### src/rtl/mul_booth.sv
// ---------------------------------------------------------------------------
// mul_booth
//
// Sequential signed radix-2 Booth multiplier on the 8-bit shared-bus
// protocol used by the restoring divider. After a start request the host
// presents the multiplicand, then the multiplier, on inbus (one cycle each).
// One Booth step runs per clock for WIDTH clocks. The 2*WIDTH-bit product
// then comes back on outbus as high half, then low half. done is high
// together with the low half.
//
// Ports:
//   clk     rising-edge clock
//   rst_n   asynchronous active-low reset
//   enable  start request, honoured in IDLE
//           (and in OUT_LO, for back-to-back operation)
//   inbus   operand bus: multiplicand, then multiplier (two's complement)
//   done    one-cycle strobe concurrent with the product low half
//   outbus  product high half, then low half; zero otherwise
// ---------------------------------------------------------------------------
module mul_booth #(
  parameter int WIDTH = 8
) (
  input  logic             clk,
  input  logic             rst_n,
  input  logic             enable,
  input  logic [WIDTH-1:0] inbus,
  output logic             done,
  output logic [WIDTH-1:0] outbus
);

  localparam int CW = $clog2(WIDTH) + 1;
  localparam logic [CW-1:0] LAST_STEP = CW'(WIDTH - 1);

  typedef enum logic [2:0] {
    IDLE,
    LOAD_M,
    LOAD_Q,
    ITER,
    OUT_HI,
    OUT_LO
  } state_t;

  state_t state;
  state_t state_next;

  logic [WIDTH-1:0] m_reg;
  logic [WIDTH:0]   a_reg;
  logic [WIDTH-1:0] q_reg;
  logic             q_m1;
  logic [CW-1:0]    cnt;

  logic [WIDTH:0]   m_sext;
  logic [WIDTH:0]   a_sum;

  // Booth recoding of the current multiplier bit pair selects add, subtract
  // or pass-through. A carries one guard bit above the product width. That
  // keeps the subtraction of the most negative multiplicand from wrapping.
  always_comb begin
    m_sext = {m_reg[WIDTH-1], m_reg};
    a_sum  = a_reg;
    case ({q_reg[0], q_m1})
      2'b01:   a_sum = a_reg + m_sext;
      2'b10:   a_sum = a_reg - m_sext;
      default: a_sum = a_reg;
    endcase
  end

  // State register. Reset abandons any operation in progress.
  always_ff @(posedge clk or negedge rst_n) begin
    if (!rst_n) begin
      state <= IDLE;
    end else begin
      state <= state_next;
    end
  end

  // Next-state logic and Moore output decode.
  // outbus and done depend only on the registered state and datapath, so no
  // input reaches the outputs combinationally. Holding enable high through
  // OUT_LO chains the next operation straight into LOAD_M. That gives one
  // product every WIDTH+4 cycles.
  always_comb begin
    state_next = state;
    done       = 1'b0;
    outbus     = '0;
    case (state)
      IDLE: begin
        if (enable) begin
          state_next = LOAD_M;
        end
      end
      LOAD_M: state_next = LOAD_Q;
      LOAD_Q: state_next = ITER;
      ITER: begin
        if (cnt == LAST_STEP) begin
          state_next = OUT_HI;
        end
      end
      OUT_HI: begin
        outbus     = a_reg[WIDTH-1:0];
        state_next = OUT_LO;
      end
      OUT_LO: begin
        outbus     = q_reg;
        done       = 1'b1;
        state_next = enable ? LOAD_M : IDLE;
      end
      default: state_next = IDLE;
    endcase
  end

  // Datapath registers.
  // Operands are captured in the two load states. Each ITER cycle applies
  // the Booth add/subtract, then arithmetically shifts {A,Q,Q-1} right by
  // one. A's guard bit is replicated into the vacated MSB. After WIDTH
  // steps, {A[WIDTH-1:0],Q} holds the signed product.
  always_ff @(posedge clk or negedge rst_n) begin
    if (!rst_n) begin
      m_reg <= '0;
      a_reg <= '0;
      q_reg <= '0;
      q_m1  <= 1'b0;
      cnt   <= '0;
    end else begin
      case (state)
        LOAD_M: begin
          m_reg <= inbus;
        end
        LOAD_Q: begin
          q_reg <= inbus;
          a_reg <= '0;
          q_m1  <= 1'b0;
          cnt   <= '0;
        end
        ITER: begin
          a_reg <= {a_sum[WIDTH], a_sum[WIDTH:1]};
          q_reg <= {a_sum[0], q_reg[WIDTH-1:1]};
          q_m1  <= q_reg[0];
          cnt   <= cnt + CW'(1);
        end
        default: begin
        end
      endcase
    end
  end

endmodule

### config.mk
export PLATFORM = asap7
export DESIGN_NAME = mul_booth
export DESIGN_NICKNAME = d
export VERILOG_FILES = /design/src/rtl/mul_booth.sv
export SDC_FILE = /design/constraint.sdc
export NUM_CORES = 1
export LEC_CHECK = 0
export ABC_AREA = 1
export BUFFER_PORTS_ARGS = -buffer_cell BUFx2_ASAP7_75t_R
export CAP_MARGIN = 40
export CORE_ASPECT_RATIO = 1.4
export CORE_MARGIN = 2.5
export CORE_UTILIZATION = 45
export CORNER = BC
export CTS_CLUSTER_DIAMETER = 50
export DETAILED_ROUTE_END_ITERATION = 6
export GPL_ROUTABILITY_DRIVEN = 0
export HOLD_SLACK_MARGIN = 3.0
export SLEW_MARGIN = 20
export SYNTH_ARGS = -nofsm -noshare
export SYNTH_HDL_FRONTEND = slang
export SYNTH_SLANG_ARGS = --single-unit
### constraint.sdc
# times in ps, capacitances in fF
create_clock -name clk -period 800 [get_ports clk]
set_input_delay 0 -clock clk [delete_from_list [all_inputs] [get_ports clk]]
set_output_delay 0 -clock clk [all_outputs]
set_load 0.5 [all_outputs]
## Word-level counts from Yosys, hierarchy flattened

Cells that the tools add are included.

| operators by class | value |
|---|---|
| eq/ne operators | 10 |
| reduce and logical (&&, ||, !) cells | 3 |
| add/sub/neg operators | 3 |
| muxes and demuxes | 11 |

Operator list:

| operator | number |
|---|---|
| 9-bit case mux with 2 select lines | 2 |
| 8-bit case mux with 2 select lines | 2 |
| 3-bit case mux with 6 select lines | 1 |
| 9-bit adder | 1 |
| 9-bit subtractor | 1 |
| 4-bit case mux with 2 select lines | 1 |
| 3-bit by 2-bit equality test with 1-bit output (second input constant) | 2 |
| 3-bit equality test (second input constant) | 2 |
| 3-bit 2-to-1 mux | 2 |
| 4-bit by 1-bit adder with 4-bit output (second input constant) | 1 |
| 4-bit by 3-bit equality test with 1-bit output (second input constant) | 1 |
| 2-bit != test (second input constant) | 2 |
| 3-bit by 1-bit equality test with 1-bit output (second input constant) | 1 |
| 3-bit logical NOT | 1 |
| 2-bit by 1-bit equality test with 1-bit output (second input constant) | 1 |
| 2-bit equality test (second input constant) | 1 |
| 1-bit 2-to-1 mux | 2 |
| 1-bit case mux with 2 select lines | 1 |
| 2-bit AND reduction | 1 |
| 2-bit nonzero test | 1 |

| word-level totals | value |
|---|---|
| output and inout port bits | 9 |
| register bits after elaboration | 33 |
| word-level logic and storage cells | 33 |
| bits of input ports | 11 |

## Depth between registers and ports, before layout

Gate-level depths: netlist of the first run.

| logic depth | value |
|---|---|
| word-level depth | 3 |
| depth in mapped cells | 13 |
| gate-level depth less buffers | 13 |

## Worst setup path before layout of the first run

No wires, ideal clock.

| timing | value |
|---|---|
| path kind | register -> register |
| start | reg q_reg[0] |
| end | reg a_reg[4] |
| slack | 520.5 ps |
| data required time | 784.6 ps |
| arrival | 264.1 ps |
| period minus slack after synthesis | 279.5 ps |
| cell stages (with the launch flop) | 13 |
| cells stage by stage | DFFASRHQNx1 INVx4 NAND2x2 NAND2x1 XNOR2x2 FAx1 INVx1 FAx1 NOR2x1 AOI21x1 XNOR2x2 NAND2x1 AOI22x1 |

| on the way | value |
|---|---|
| word-level cells in the longest chain between the ends | 3 |

Ends and longest elaborated chain:

| what | line | RTL |
|---|---|---|
| start: declaration | 48 | `logic [WIDTH-1:0] q_reg;` |
| start signal: assignment | 130 | `q_reg <= inbus;` |
| start signal: assignment | 137 | `q_reg <= {a_sum[0], q_reg[WIDTH-1:1]};` |
| 2-bit equality test or 2-bit by 1-bit equality test with 1-bit output (tied branches) | 61 | `case ({q_reg[0], q_m1})` |
| 9-bit case mux with 2 select lines * | 61 |  |
| 9-bit case mux with 2 select lines * | 125 | `case (state)` |
| end signal: assignment | 136 | `a_reg <= {a_sum[WIDTH], a_sum[WIDTH:1]};` |
| end: declaration | 47 | `logic [WIDTH:0] a_reg;` |

Mark *: on every way between the ends. The rest lies on a longest branch, timed or not.
A chain may end at the register's enable or synchronous reset.

## Worst setup path in the final report of the first run

Ends and elaborated chain as after synthesis.

==> results.py, run 1 <==
metrics = {
    "timing": {
        "fin_ws_ps": 502,
        "holdWs_ps": 5.86,
        "clock_skew_ps": 3.70,
        "rsz0062_at_grt": "false",
        "slew_violations": 0,
        "maxSlewHeadroom": 0.600,
        "fmax_mhz": 3360,
        "hold_viol": 0,
        "worst_pin_slew_ps": 128,
        "post-route-period-util": 0.372,
        "fin_tns_setup_ps": 0,
        "setup_viol": 0,
        "min_period_ps": 298,
    },
    "logic_synthesis": {
        "synth_compound_area_frac": 0.293,
        "syn-cell-area_um2": 34.4,
        "synth_top_area_share": 0.352,
        "syn_inst": 267,
        "yosys_most_used_dff": "DFFASRHQNx1",
        "yosys_warnings": 1,
        "synth.distinct_cells": 36,
        "synth_commonest_cells": "INVx1 (44), DFFASRHQNx1 (32), AO21x1 (30)",
        "yosys.area.top_type": "DFFASRHQNx1",
        "synth_seq_area_share": 0.352,
        "async_reset_ff_frac": 1.00,
        "synth.most_common_cell": "INVx1",
        "synth_adder_area_share": 0.0119,
        "synth-seq-cells": 32,
        "synth_area_leaders": "DFFASRHQNx1 (35%), AO21x1 (7.6%), NOR2x1 (6.6%)",
        "synth_comb_area_leader": "compound AO/OA/AOI/OAI gates",
        "synth.avg_cell_area_um2": 0.129,
        "synthXorXnorAreaFrac": 0.0334,
        "yosys.area_share.simple": 0.225,
    },
    "setup_path": {
        "cp.required_ps": 824,
        "worstReg2RegStart": "q_reg[0]",
        "crit_chain": "INVx4 -> NAND2x2 -> NAND2x1 -> XNOR2x2 -> FAx1 -> INVx1 -> FAx1 -> NOR2x1 -> AOI21x1 -> XNOR2x2 -> NAND2x1 -> AOI22x1",
        "r2r_end": "a_reg[4]",
        "cp.arrival_ps": 321,
        "rr_worst_depth": 12,
        "cpMaxStageDelayCell": "DFFASRHQNx1",
        "critPathLaunchType": "flop",
        "r2r_slack_ps": 502,
        "end_kind": "flop",
        "startpoint": "q_reg[0]",
        "critPathKind": "flop to flop",
        "slowest_delay_ps": 62,
        "cp_max_fo": 6,
    },
    "final_layout": {
        "fillers": 446,
        "layout.nets": 357,
        "antenna_cells": 0,
        "final_area_um2": 41.5,
        "area_growth_pct": 20.4,
        "drive_above_1_share": 0.287,
    },
    "clocking": {
        "htreeDepth": 2,
        "cts_buffers": 5,
        "cts_buffer_depth": 2,
        "numClockSinks": 32,
        "cts.clk_slew.worst_paths_ps": 25,
        "tritoncts": "done",
        "clk_latency_ps": 39,
        "clock-root-buffer": "BUFx2",
    },
    "routing": {
        "drt-vias-per-instance": 5.91,
        "drt_iter0_markers": 51,
        "dr.pass1.iters": 3,
        "post_drt_wl_per_cell_um": 1.72,
        "routed_wl_um": 719,
        "dr_total_vias": 2477,
        "ant_nets": 0,
        "drc": 0,
    },
    "global_routing": {
        "grt_max_degree": 33,
        "gr-total-overflow": 0,
        "grt_pass1_vias": 2389,
        "grt_pass1_wl_um": 1170,
        "track_usage": 0.0481,
    },
    "placement": {
        "pre_cts_ws_ps": 507,
        "port_buffers": 19,
        "dpl_cell_area_um2": 38.6,
        "dp_hpwl_um": 553,
    },
    "floorplanning": {
        "num_io_pins": 20,
        "initial_core_util": 0.469,
        "coreArea_um2": 73.4,
        "die-area_um2": 190,
        "die_x_um": 12.4,
        "row_count": 37,
        "die_y_um": 15.4,
    },
    "hold_path": {
        "holdPathEnd": "q_reg[5]",
        "min_from": "inbus[5]",
        "min_path_cells": 5,
        "worst_hold_path_type": "primary input to flop",
    },
    "status": {
        "outcome": "finished, final reports clean",
    },
    "flow_run": {
        "cap_violations": 0,
    },
}
## per-stage QoR
| stage | instances | util |
|---|---|---|
| after floorplan | 298 | - |
| after global placement | 382 | 0.526 |
| after detailed placement | 382 | 0.526 |
| after CTS | 419 | 0.565 |
| after global routing | 419 | 0.565 |
| final | 419 | 0.565 |
## area by class of cell
class | instances | area [um2] | share of cell area
Inverter | 47 | 2.14 | 0.0517
Timing Repair Buffer | 48 | 3.50 | 0.0844
Multi-Input combinational cell | 178 | 19.4 | 0.467
Tap cell | 74 | 2.16 | 0.0521
Clock buffer | 7 | 0.671 | 0.0162
Clock inverter | 1 | 0.0729 | 0.00176
Tie cell | 32 | 1.40 | 0.0338
Sequential cell | 32 | 12.1 | 0.293
## worst max-delay path, delay by kind of cell (launching register included)
family | cells | cell delay [ps]
buffers and inverters | 2 | 28
XOR/XNOR | 2 | 53
AND/OR/NAND/NOR | 4 | 52
adder cells (fa/ha/maj) | 2 | 59
AO/OA/AOI/OAI | 2 | 26
flip-flops | 1 | 62
## metal layers
metal / share of wire / track usage / wire length [um]
M7: 0 / 0 / 0
M2: 0.34 / 0.0924 / 248
M6: 0 / 0 / 0
M3: 0.53 / 0.104 / 378
M4: 0.085 / 0.0182 / 61
M5: 0.042 / 0.0182 / 30
## worst max path at each step
| stage | end | cells after the start | slack, ps |
|---|---|---|---|
| floorplan | a_reg[4] | 12 | 520 |
| global placement | a_reg[4] | 12 | 507 |
| detailed placement | a_reg[4] | 12 | 507 |
| CTS | a_reg[4] | 12 | 502 |
| global route | a_reg[4] | 12 | 489 |
| finish | a_reg[4] | 12 | 502 |
## kinds of logic (layout without fill, tap and decap cells)
| kind of cell | Yosys count | after routing |
|---|---|---|
| flops | 32 | 32 |
| simple gates | 75 | 75 |
| xor+xnor | 7 | 7 |
| other cells | 1 | 32 |
| buf+inv | 56 | 103 |
| fa+ha+maj | 2 | 2 |
| compound gates | 94 | 94 |
## cells in the final DEF (no fill, tap or decap), drive strengths merged, types with 3 or more instances in the layout
master / n
BUF: 55
INV: 48
DFFASRHQN: 32
TIEHI: 32
AO21: 31
NOR2: 28
NAND2: 24
OAI21: 16
OA21: 15
AOI21: 13
AO32: 10
NAND3: 6
AND3: 6
AND2: 6
XNOR2: 4
XOR2: 3
## what timing repair did
item	in CTS	in global routing
setup endpoints to repair	0	0
hold buffers	29	0
setup buffers	0	0
resized for setup	0	0
hold endpoints to repair	49	0
Power of run 1 is not shown: default switching activity piles up to over one toggle a cycle in this logic, so the estimate is an artifact.
==> run 2: changes to the inputs <==
--- a/config.mk
+++ b/config.mk
@@ -5,7 +5,7 @@
 export SDC_FILE = /design/constraint.sdc
 export NUM_CORES = 1
 export LEC_CHECK = 0
-export ABC_AREA = 1
+export ABC_AREA = 0
 export BUFFER_PORTS_ARGS = -buffer_cell BUFx2_ASAP7_75t_R
 export CAP_MARGIN = 40
 export CORE_ASPECT_RATIO = 1.4
@@ -16,6 +16,7 @@
 export DETAILED_ROUTE_END_ITERATION = 6
 export GPL_ROUTABILITY_DRIVEN = 0
 export HOLD_SLACK_MARGIN = 3.0
+export PLACE_DENSITY = 0.67
 export SLEW_MARGIN = 20
 export SYNTH_ARGS = -nofsm -noshare
 export SYNTH_HDL_FRONTEND = slang
==> constraint.sdc (replaced) <==
# times in ps, capacitances in fF
create_clock -name clk -period 260 [get_ports clk]
set_input_delay 0 -clock clk [delete_from_list [all_inputs] [get_ports clk]]
set_output_delay 0 -clock clk [all_outputs]
set_load 0.5 [all_outputs]
==> results.py, run 2 <==
metrics = {
    "timing": {
        "min_period_ps": 285,
        "fin_ws_ps": -24.8,
        "rsz0062_at_grt": "true",
        "slew_violations": 0,
        "worst_pin_slew_ps": 117,
        "clock_skew_ps": 3.47,
        "fmax_mhz": 3510,
        "hold_viol": 0,
        "fin_tns_setup_ps": -36.5,
        "post-route-period-util": 1.10,
        "setup_viol": 2,
        "maxSlewHeadroom": 0.635,
    },
    "final_layout": {
        "drive_above_1_share": 0.383,
        "final_area_um2": 39.9,
        "utilization": 0.580,
        "final_common_cell": "BUFx2",
        "area_growth_pct": 24.3,
        "most-common-layout-cells": "BUFx2 (54), DFFASRHQNx1 (32), TIEHIx1 (32)",
        "layout.nets": 323,
        "antenna_cells": 0,
    },
    "setup_path": {
        "cp.required_ps": 285,
        "end_kind": "flop",
        "rr_worst_depth": 11,
        "cp_max_fo": 2,
        "startpoint": "q_reg[0]",
        "r2r_end": "a_reg[6]",
        "critPathLaunchType": "flop",
        "r2r_slack_ps": -25,
        "cp.arrival_ps": 310,
        "worstReg2RegStart": "q_reg[0]",
        "crit_end": "a_reg[6]",
        "critPathKind": "flop to flop",
    },
    "clocking": {
        "cts_buffer_depth": 2,
        "cts_buffers": 5,
        "cts.clk_slew.worst_paths_ps": 23,
        "clock-root-buffer": "BUFx2",
        "tritoncts": "done",
        "cts_resized": 0,
        "htreeDepth": 2,
        "clk_latency_ps": 38,
        "numClockSinks": 32,
    },
    "logic_synthesis": {
        "yosys_warnings": 1,
        "synth.distinct_cells": 33,
        "synth_seq_area_share": 0.378,
        "synth_commonest_cells": "DFFASRHQNx1 (32), AO21x1 (19), INVx1 (19), NAND2x1 (19)",
        "synth.avg_cell_area_um2": 0.143,
        "yosys.area.top_type": "DFFASRHQNx1",
        "synth.most_common_cell": "DFFASRHQNx1",
        "yosys_most_used_dff": "DFFASRHQNx1",
        "syn-cell-area_um2": 32.1,
        "async_reset_ff_frac": 1.00,
        "syn_inst": 224,
        "synth_area_leaders": "DFFASRHQNx1 (38%), AO21x1 (5.2%), NAND2x1 (5.2%)",
        "synth-seq-cells": 32,
        "synth_top_area_share": 0.378,
    },
    "floorplanning": {
        "die-area_um2": 182,
        "die_y_um": 15.0,
        "die_x_um": 12.1,
        "initial_core_util": 0.467,
        "row_count": 36,
        "coreArea_um2": 68.8,
        "num_io_pins": 20,
    },
    "global_routing": {
        "grt_pass1_wl_um": 1020,
        "grt_pass1_vias": 2178,
        "gr-total-overflow": 0,
        "track_usage": 0.0427,
        "grt_max_degree": 33,
    },
    "routing": {
        "drc": 0,
        "dr_total_vias": 2395,
        "dr.pass1.iters": 2,
        "ant_nets": 0,
        "drt_iter0_markers": 98,
        "routed_wl_um": 635,
        "post_drt_wl_per_cell_um": 1.66,
        "drt-vias-per-instance": 6.25,
    },
    "flow_run": {
        "cap_violations": 0,
    },
    "status": {
        "outcome": "complete, but fails checks",
        "failed_checks": "setup timing",
    },
    "placement": {
        "dp_hpwl_um": 477,
        "pre_cts_ws_ps": -19.4,
        "dpl_cell_area_um2": 37.0,
        "port_buffers": 19,
    },
    "hold_path": {
        "worst_hold_path_type": "primary input to flop",
    },
}
## run 2: cell types whose count changed in the layout (fill, tap and decap cells not counted), moves of 7 or more
cell | previous run | this run
INVx1 | 44 | 19
NOR2x1 | 26 | 10
BUFx3 | 0 | 15
OAI21x1 | 16 | 4
AO21x1 | 30 | 19
OA211x2 | 1 | 10
OAI22x1 | 1 | 10
OR3x1 | 0 | 9
OA21x2 | 15 | 8
XOR2x2 | 1 | 8
## run 2: cell families (layout without fill, tap and decap cells)
logic type	Yosys count	after routing	synth area share
other	1	32	0.00136
AOI/OAI and AO/OA	74	74	0.266
xor gates and xnor gates	16	16	0.0799
DFF	32	32	0.378
and+or+nand+nor	58	58	0.171
buffers and inverters	35	91	0.0672
adders and majority gates	8	8	0.0372
## run 2: final cells by class
type                    instances  area, um2
well taps                      72       2.10
tie cells                      32       1.40
inverters                      20      0.948
flip-flops and latches         32       12.1
clock buffers                   7      0.671
clock inverters                 1     0.0729
repair buffers                 63       4.81
multi-input cells             156       17.8
fillers                       393       28.9
## run 2: worst min path at each step
stage	start	to	cells past startpoint
6_report	inbus[2]	m_reg[2]	5
4_1_cts	enable	state[0]	4
3_3_place_gp	inbus[3]	m_reg[3]	2
5_1_grt	inbus[2]	m_reg[2]	5
3_5_place_dp	inbus[3]	m_reg[3]	2
2_1_floorplan	rst_n	a_reg[0]	0
## run 2: routing by layer
layer  vias up  wire length (um)  part of all wire  global-route usage
M3         120               335              0.53              0.0905
M4          12                53             0.083              0.0150
M6           0                 0                 0                   0
M2        1345               224              0.35              0.0848
M1         918                 -                 -                   -
M7           -                 0                 0                   0
M5           0                22             0.035              0.0160
## run 2: critical path, stage by stage (launching register included)
cell and delay [ps]:
DFFASRHQNx1 58, INVx6 9, AO21x1 15, XNOR2x2 26, FAx1 19, INVx1 15
FAx1 25, MAJx2 22, MAJx2 19, MAJx2 19, AND4x1 23, OA31x2 20
## run 2: what timing repair did
item	in CTS	in global routing
pin swaps	0	6
setup buffers	0	2
hold buffers	28	1
hold endpoints to repair	49	1
endpoints found under the setup margin	2	3
## run 2: stage by stage
step,hold slack [ps],std cells
floorplan,-16.9,255
global placement,16.2,345
detailed placement,16.4,345
CTS,3.36,381
global route,7.83,383
finish,9.18,383
Power of run 2 is left out for the same reason.
==> run 3: changes to the inputs <==
--- a/config.mk
+++ b/config.mk
@@ -16,7 +16,6 @@
 export DETAILED_ROUTE_END_ITERATION = 6
 export GPL_ROUTABILITY_DRIVEN = 0
 export HOLD_SLACK_MARGIN = 3.0
-export PLACE_DENSITY = 0.67
 export SLEW_MARGIN = 20
 export SYNTH_ARGS = -nofsm -noshare
 export SYNTH_HDL_FRONTEND = slang
==> constraint.sdc (replaced) <==
# times in ps, capacitances in fF
create_clock -name clk -period 305 [get_ports clk]
set_input_delay 0 -clock clk [delete_from_list [all_inputs] [get_ports clk]]
set_output_delay 0 -clock clk [all_outputs]
set_load 0.5 [all_outputs]
==> results.py, run 3 (same netlist as run 2, synthesis figures left out) <==
metrics = {
    "timing": {
        "post-route-period-util": 0.959,
        "maxSlewHeadroom": 0.585,
        "slew_violations": 0,
        "fin_tns_setup_ps": 0,
        "clock_skew_ps": 2.74,
        "worst_pin_slew_ps": 133,
        "min_period_ps": 292,
        "hold_viol": 0,
        "fmax_mhz": 3420,
        "rsz0062_at_grt": "false",
        "setup_viol": 0,
    },
    "status": {
        "outcome": "finished, final reports clean",
    },
    "clocking": {
        "tritoncts": "done",
        "numClockSinks": 32,
        "cts_buffers": 5,
        "cts_buffer_depth": 2,
        "cts.clk_slew.worst_paths_ps": 23,
        "clock-root-buffer": "BUFx2",
        "htreeDepth": 2,
        "cts_resized": 0,
        "clk_latency_ps": 37,
    },
    "floorplanning": {
        "die-area_um2": 182,
        "row_count": 36,
        "die_y_um": 15.0,
        "coreArea_um2": 68.8,
        "num_io_pins": 20,
        "die_x_um": 12.1,
        "initial_core_util": 0.467,
    },
    "routing": {
        "dr_total_vias": 2297,
        "drt_iter0_markers": 52,
        "drc": 0,
        "drt-vias-per-instance": 6.17,
        "dr.pass1.iters": 2,
        "ant_nets": 0,
        "post_drt_wl_per_cell_um": 1.75,
        "routed_wl_um": 652,
    },
    "global_routing": {
        "grt_pass1_vias": 2226,
        "grt_pass1_wl_um": 1060,
        "track_usage": 0.0439,
        "grt_max_degree": 33,
        "gr-total-overflow": 0,
    },
    "setup_path": {
        "crit_buf_inv": 2,
        "cp.arrival_ps": 318,
        "end_kind": "flop",
        "cpMaxStageDelayCell": "DFFASRHQNx1",
        "cp_max_fo": 8,
        "slowest_delay_ps": 57,
        "path_delay_family": "adder cells",
        "cp.required_ps": 330,
        "critPathLaunchType": "flop",
        "critPathKind": "flop to flop",
        "crit_chain": "INVx6 -> AO21x1 -> XNOR2x2 -> FAx1 -> INVx1 -> FAx1 -> MAJx2 -> MAJx2 -> MAJx2 -> AND4x1 -> OA31x2",
        "cpMostUsedCell": "MAJx2",
    },
    "hold_path": {
        "worst_hold_path_type": "primary input to async pin",
    },
    "final_layout": {
        "drive_above_1_share": 0.360,
        "final_common_cell": "BUFx2",
        "antenna_cells": 0,
        "area_growth_pct": 21.3,
        "fillers": 400,
        "layout.nets": 312,
        "most-common-layout-cells": "BUFx2 (54), DFFASRHQNx1 (32), TIEHIx1 (32)",
    },
    "placement": {
        "dp_hpwl_um": 482,
        "port_buffers": 19,
    },
    "flow_run": {
        "cap_violations": 0,
    },
}
run 3: changes by cell type in the layout (fill, tap and decap cells not counted), sizes merged:
cell,previous run,this run
BUF,70,59
run 3: through the flow:
stage / setup slack [ps] / hold WS (ps) / instance area (um2) / std cells / util
after detailed placement: 8.96 / 16.4 / 36.0 / 334 / 0.524
after CTS: 5.11 / 8.65 / 38.9 / 371 / 0.565
after floorplan: 14.2 / -16.9 / 33.5 / 255 / -
final: 12.6 / 7.14 / 38.9 / 372 / 0.566
after global placement: 10.8 / 16.2 / 36.0 / 334 / 0.524
after global routing: 2.38 / 9.25 / 38.9 / 372 / 0.566
run 3: timing repair:
item,CTS,global route
setup buffers,0,1
endpoints found under the hold margin,49,0
setup endpoints to repair,0,1
hold buffers,29,0
run 3: tightest hold or removal path: stages:
cell and delay [ps]:
BUFx2 10, BUFx2 11, BUFx2 11, BUFx2 43
run 3: final cells by class:
type	instances	area, um2	area share
clock buffer	7	0.671	0.0172
multi-input combinational	156	17.8	0.456
clock inverter	1	0.0729	0.00187
inverter	20	0.948	0.0243
tap	72	2.10	0.0539
sequential	32	12.1	0.311
tie	32	1.40	0.0359
timing repair buffer	52	3.85	0.0988
run 3: metal layers:
metal  wire [um]  vias up  track usage
M2           238     1311       0.0830
M3           354       77       0.0995
M6             0        0            0
M1             -      896            -
M4            36       13       0.0139
M7             0        -            0
M5            23        0       0.0147
run 3: worst paths after layout:
kind                            startpoint        to  slack, ps  depth (start not counted)
worst min-delay path                 rst_n  q_reg[4]          7                          4
max in group asynchronous            rst_n    cnt[2]        269                          4
worst max register to register    q_reg[0]  a_reg[6]         13                         11
worst max-delay path              q_reg[0]  a_reg[6]         13                         11
worst min register to register      cnt[3]    cnt[3]         39                          1
min in group clk                  inbus[0]  m_reg[0]         10                          5
Power of run 3 is left out for the same reason.
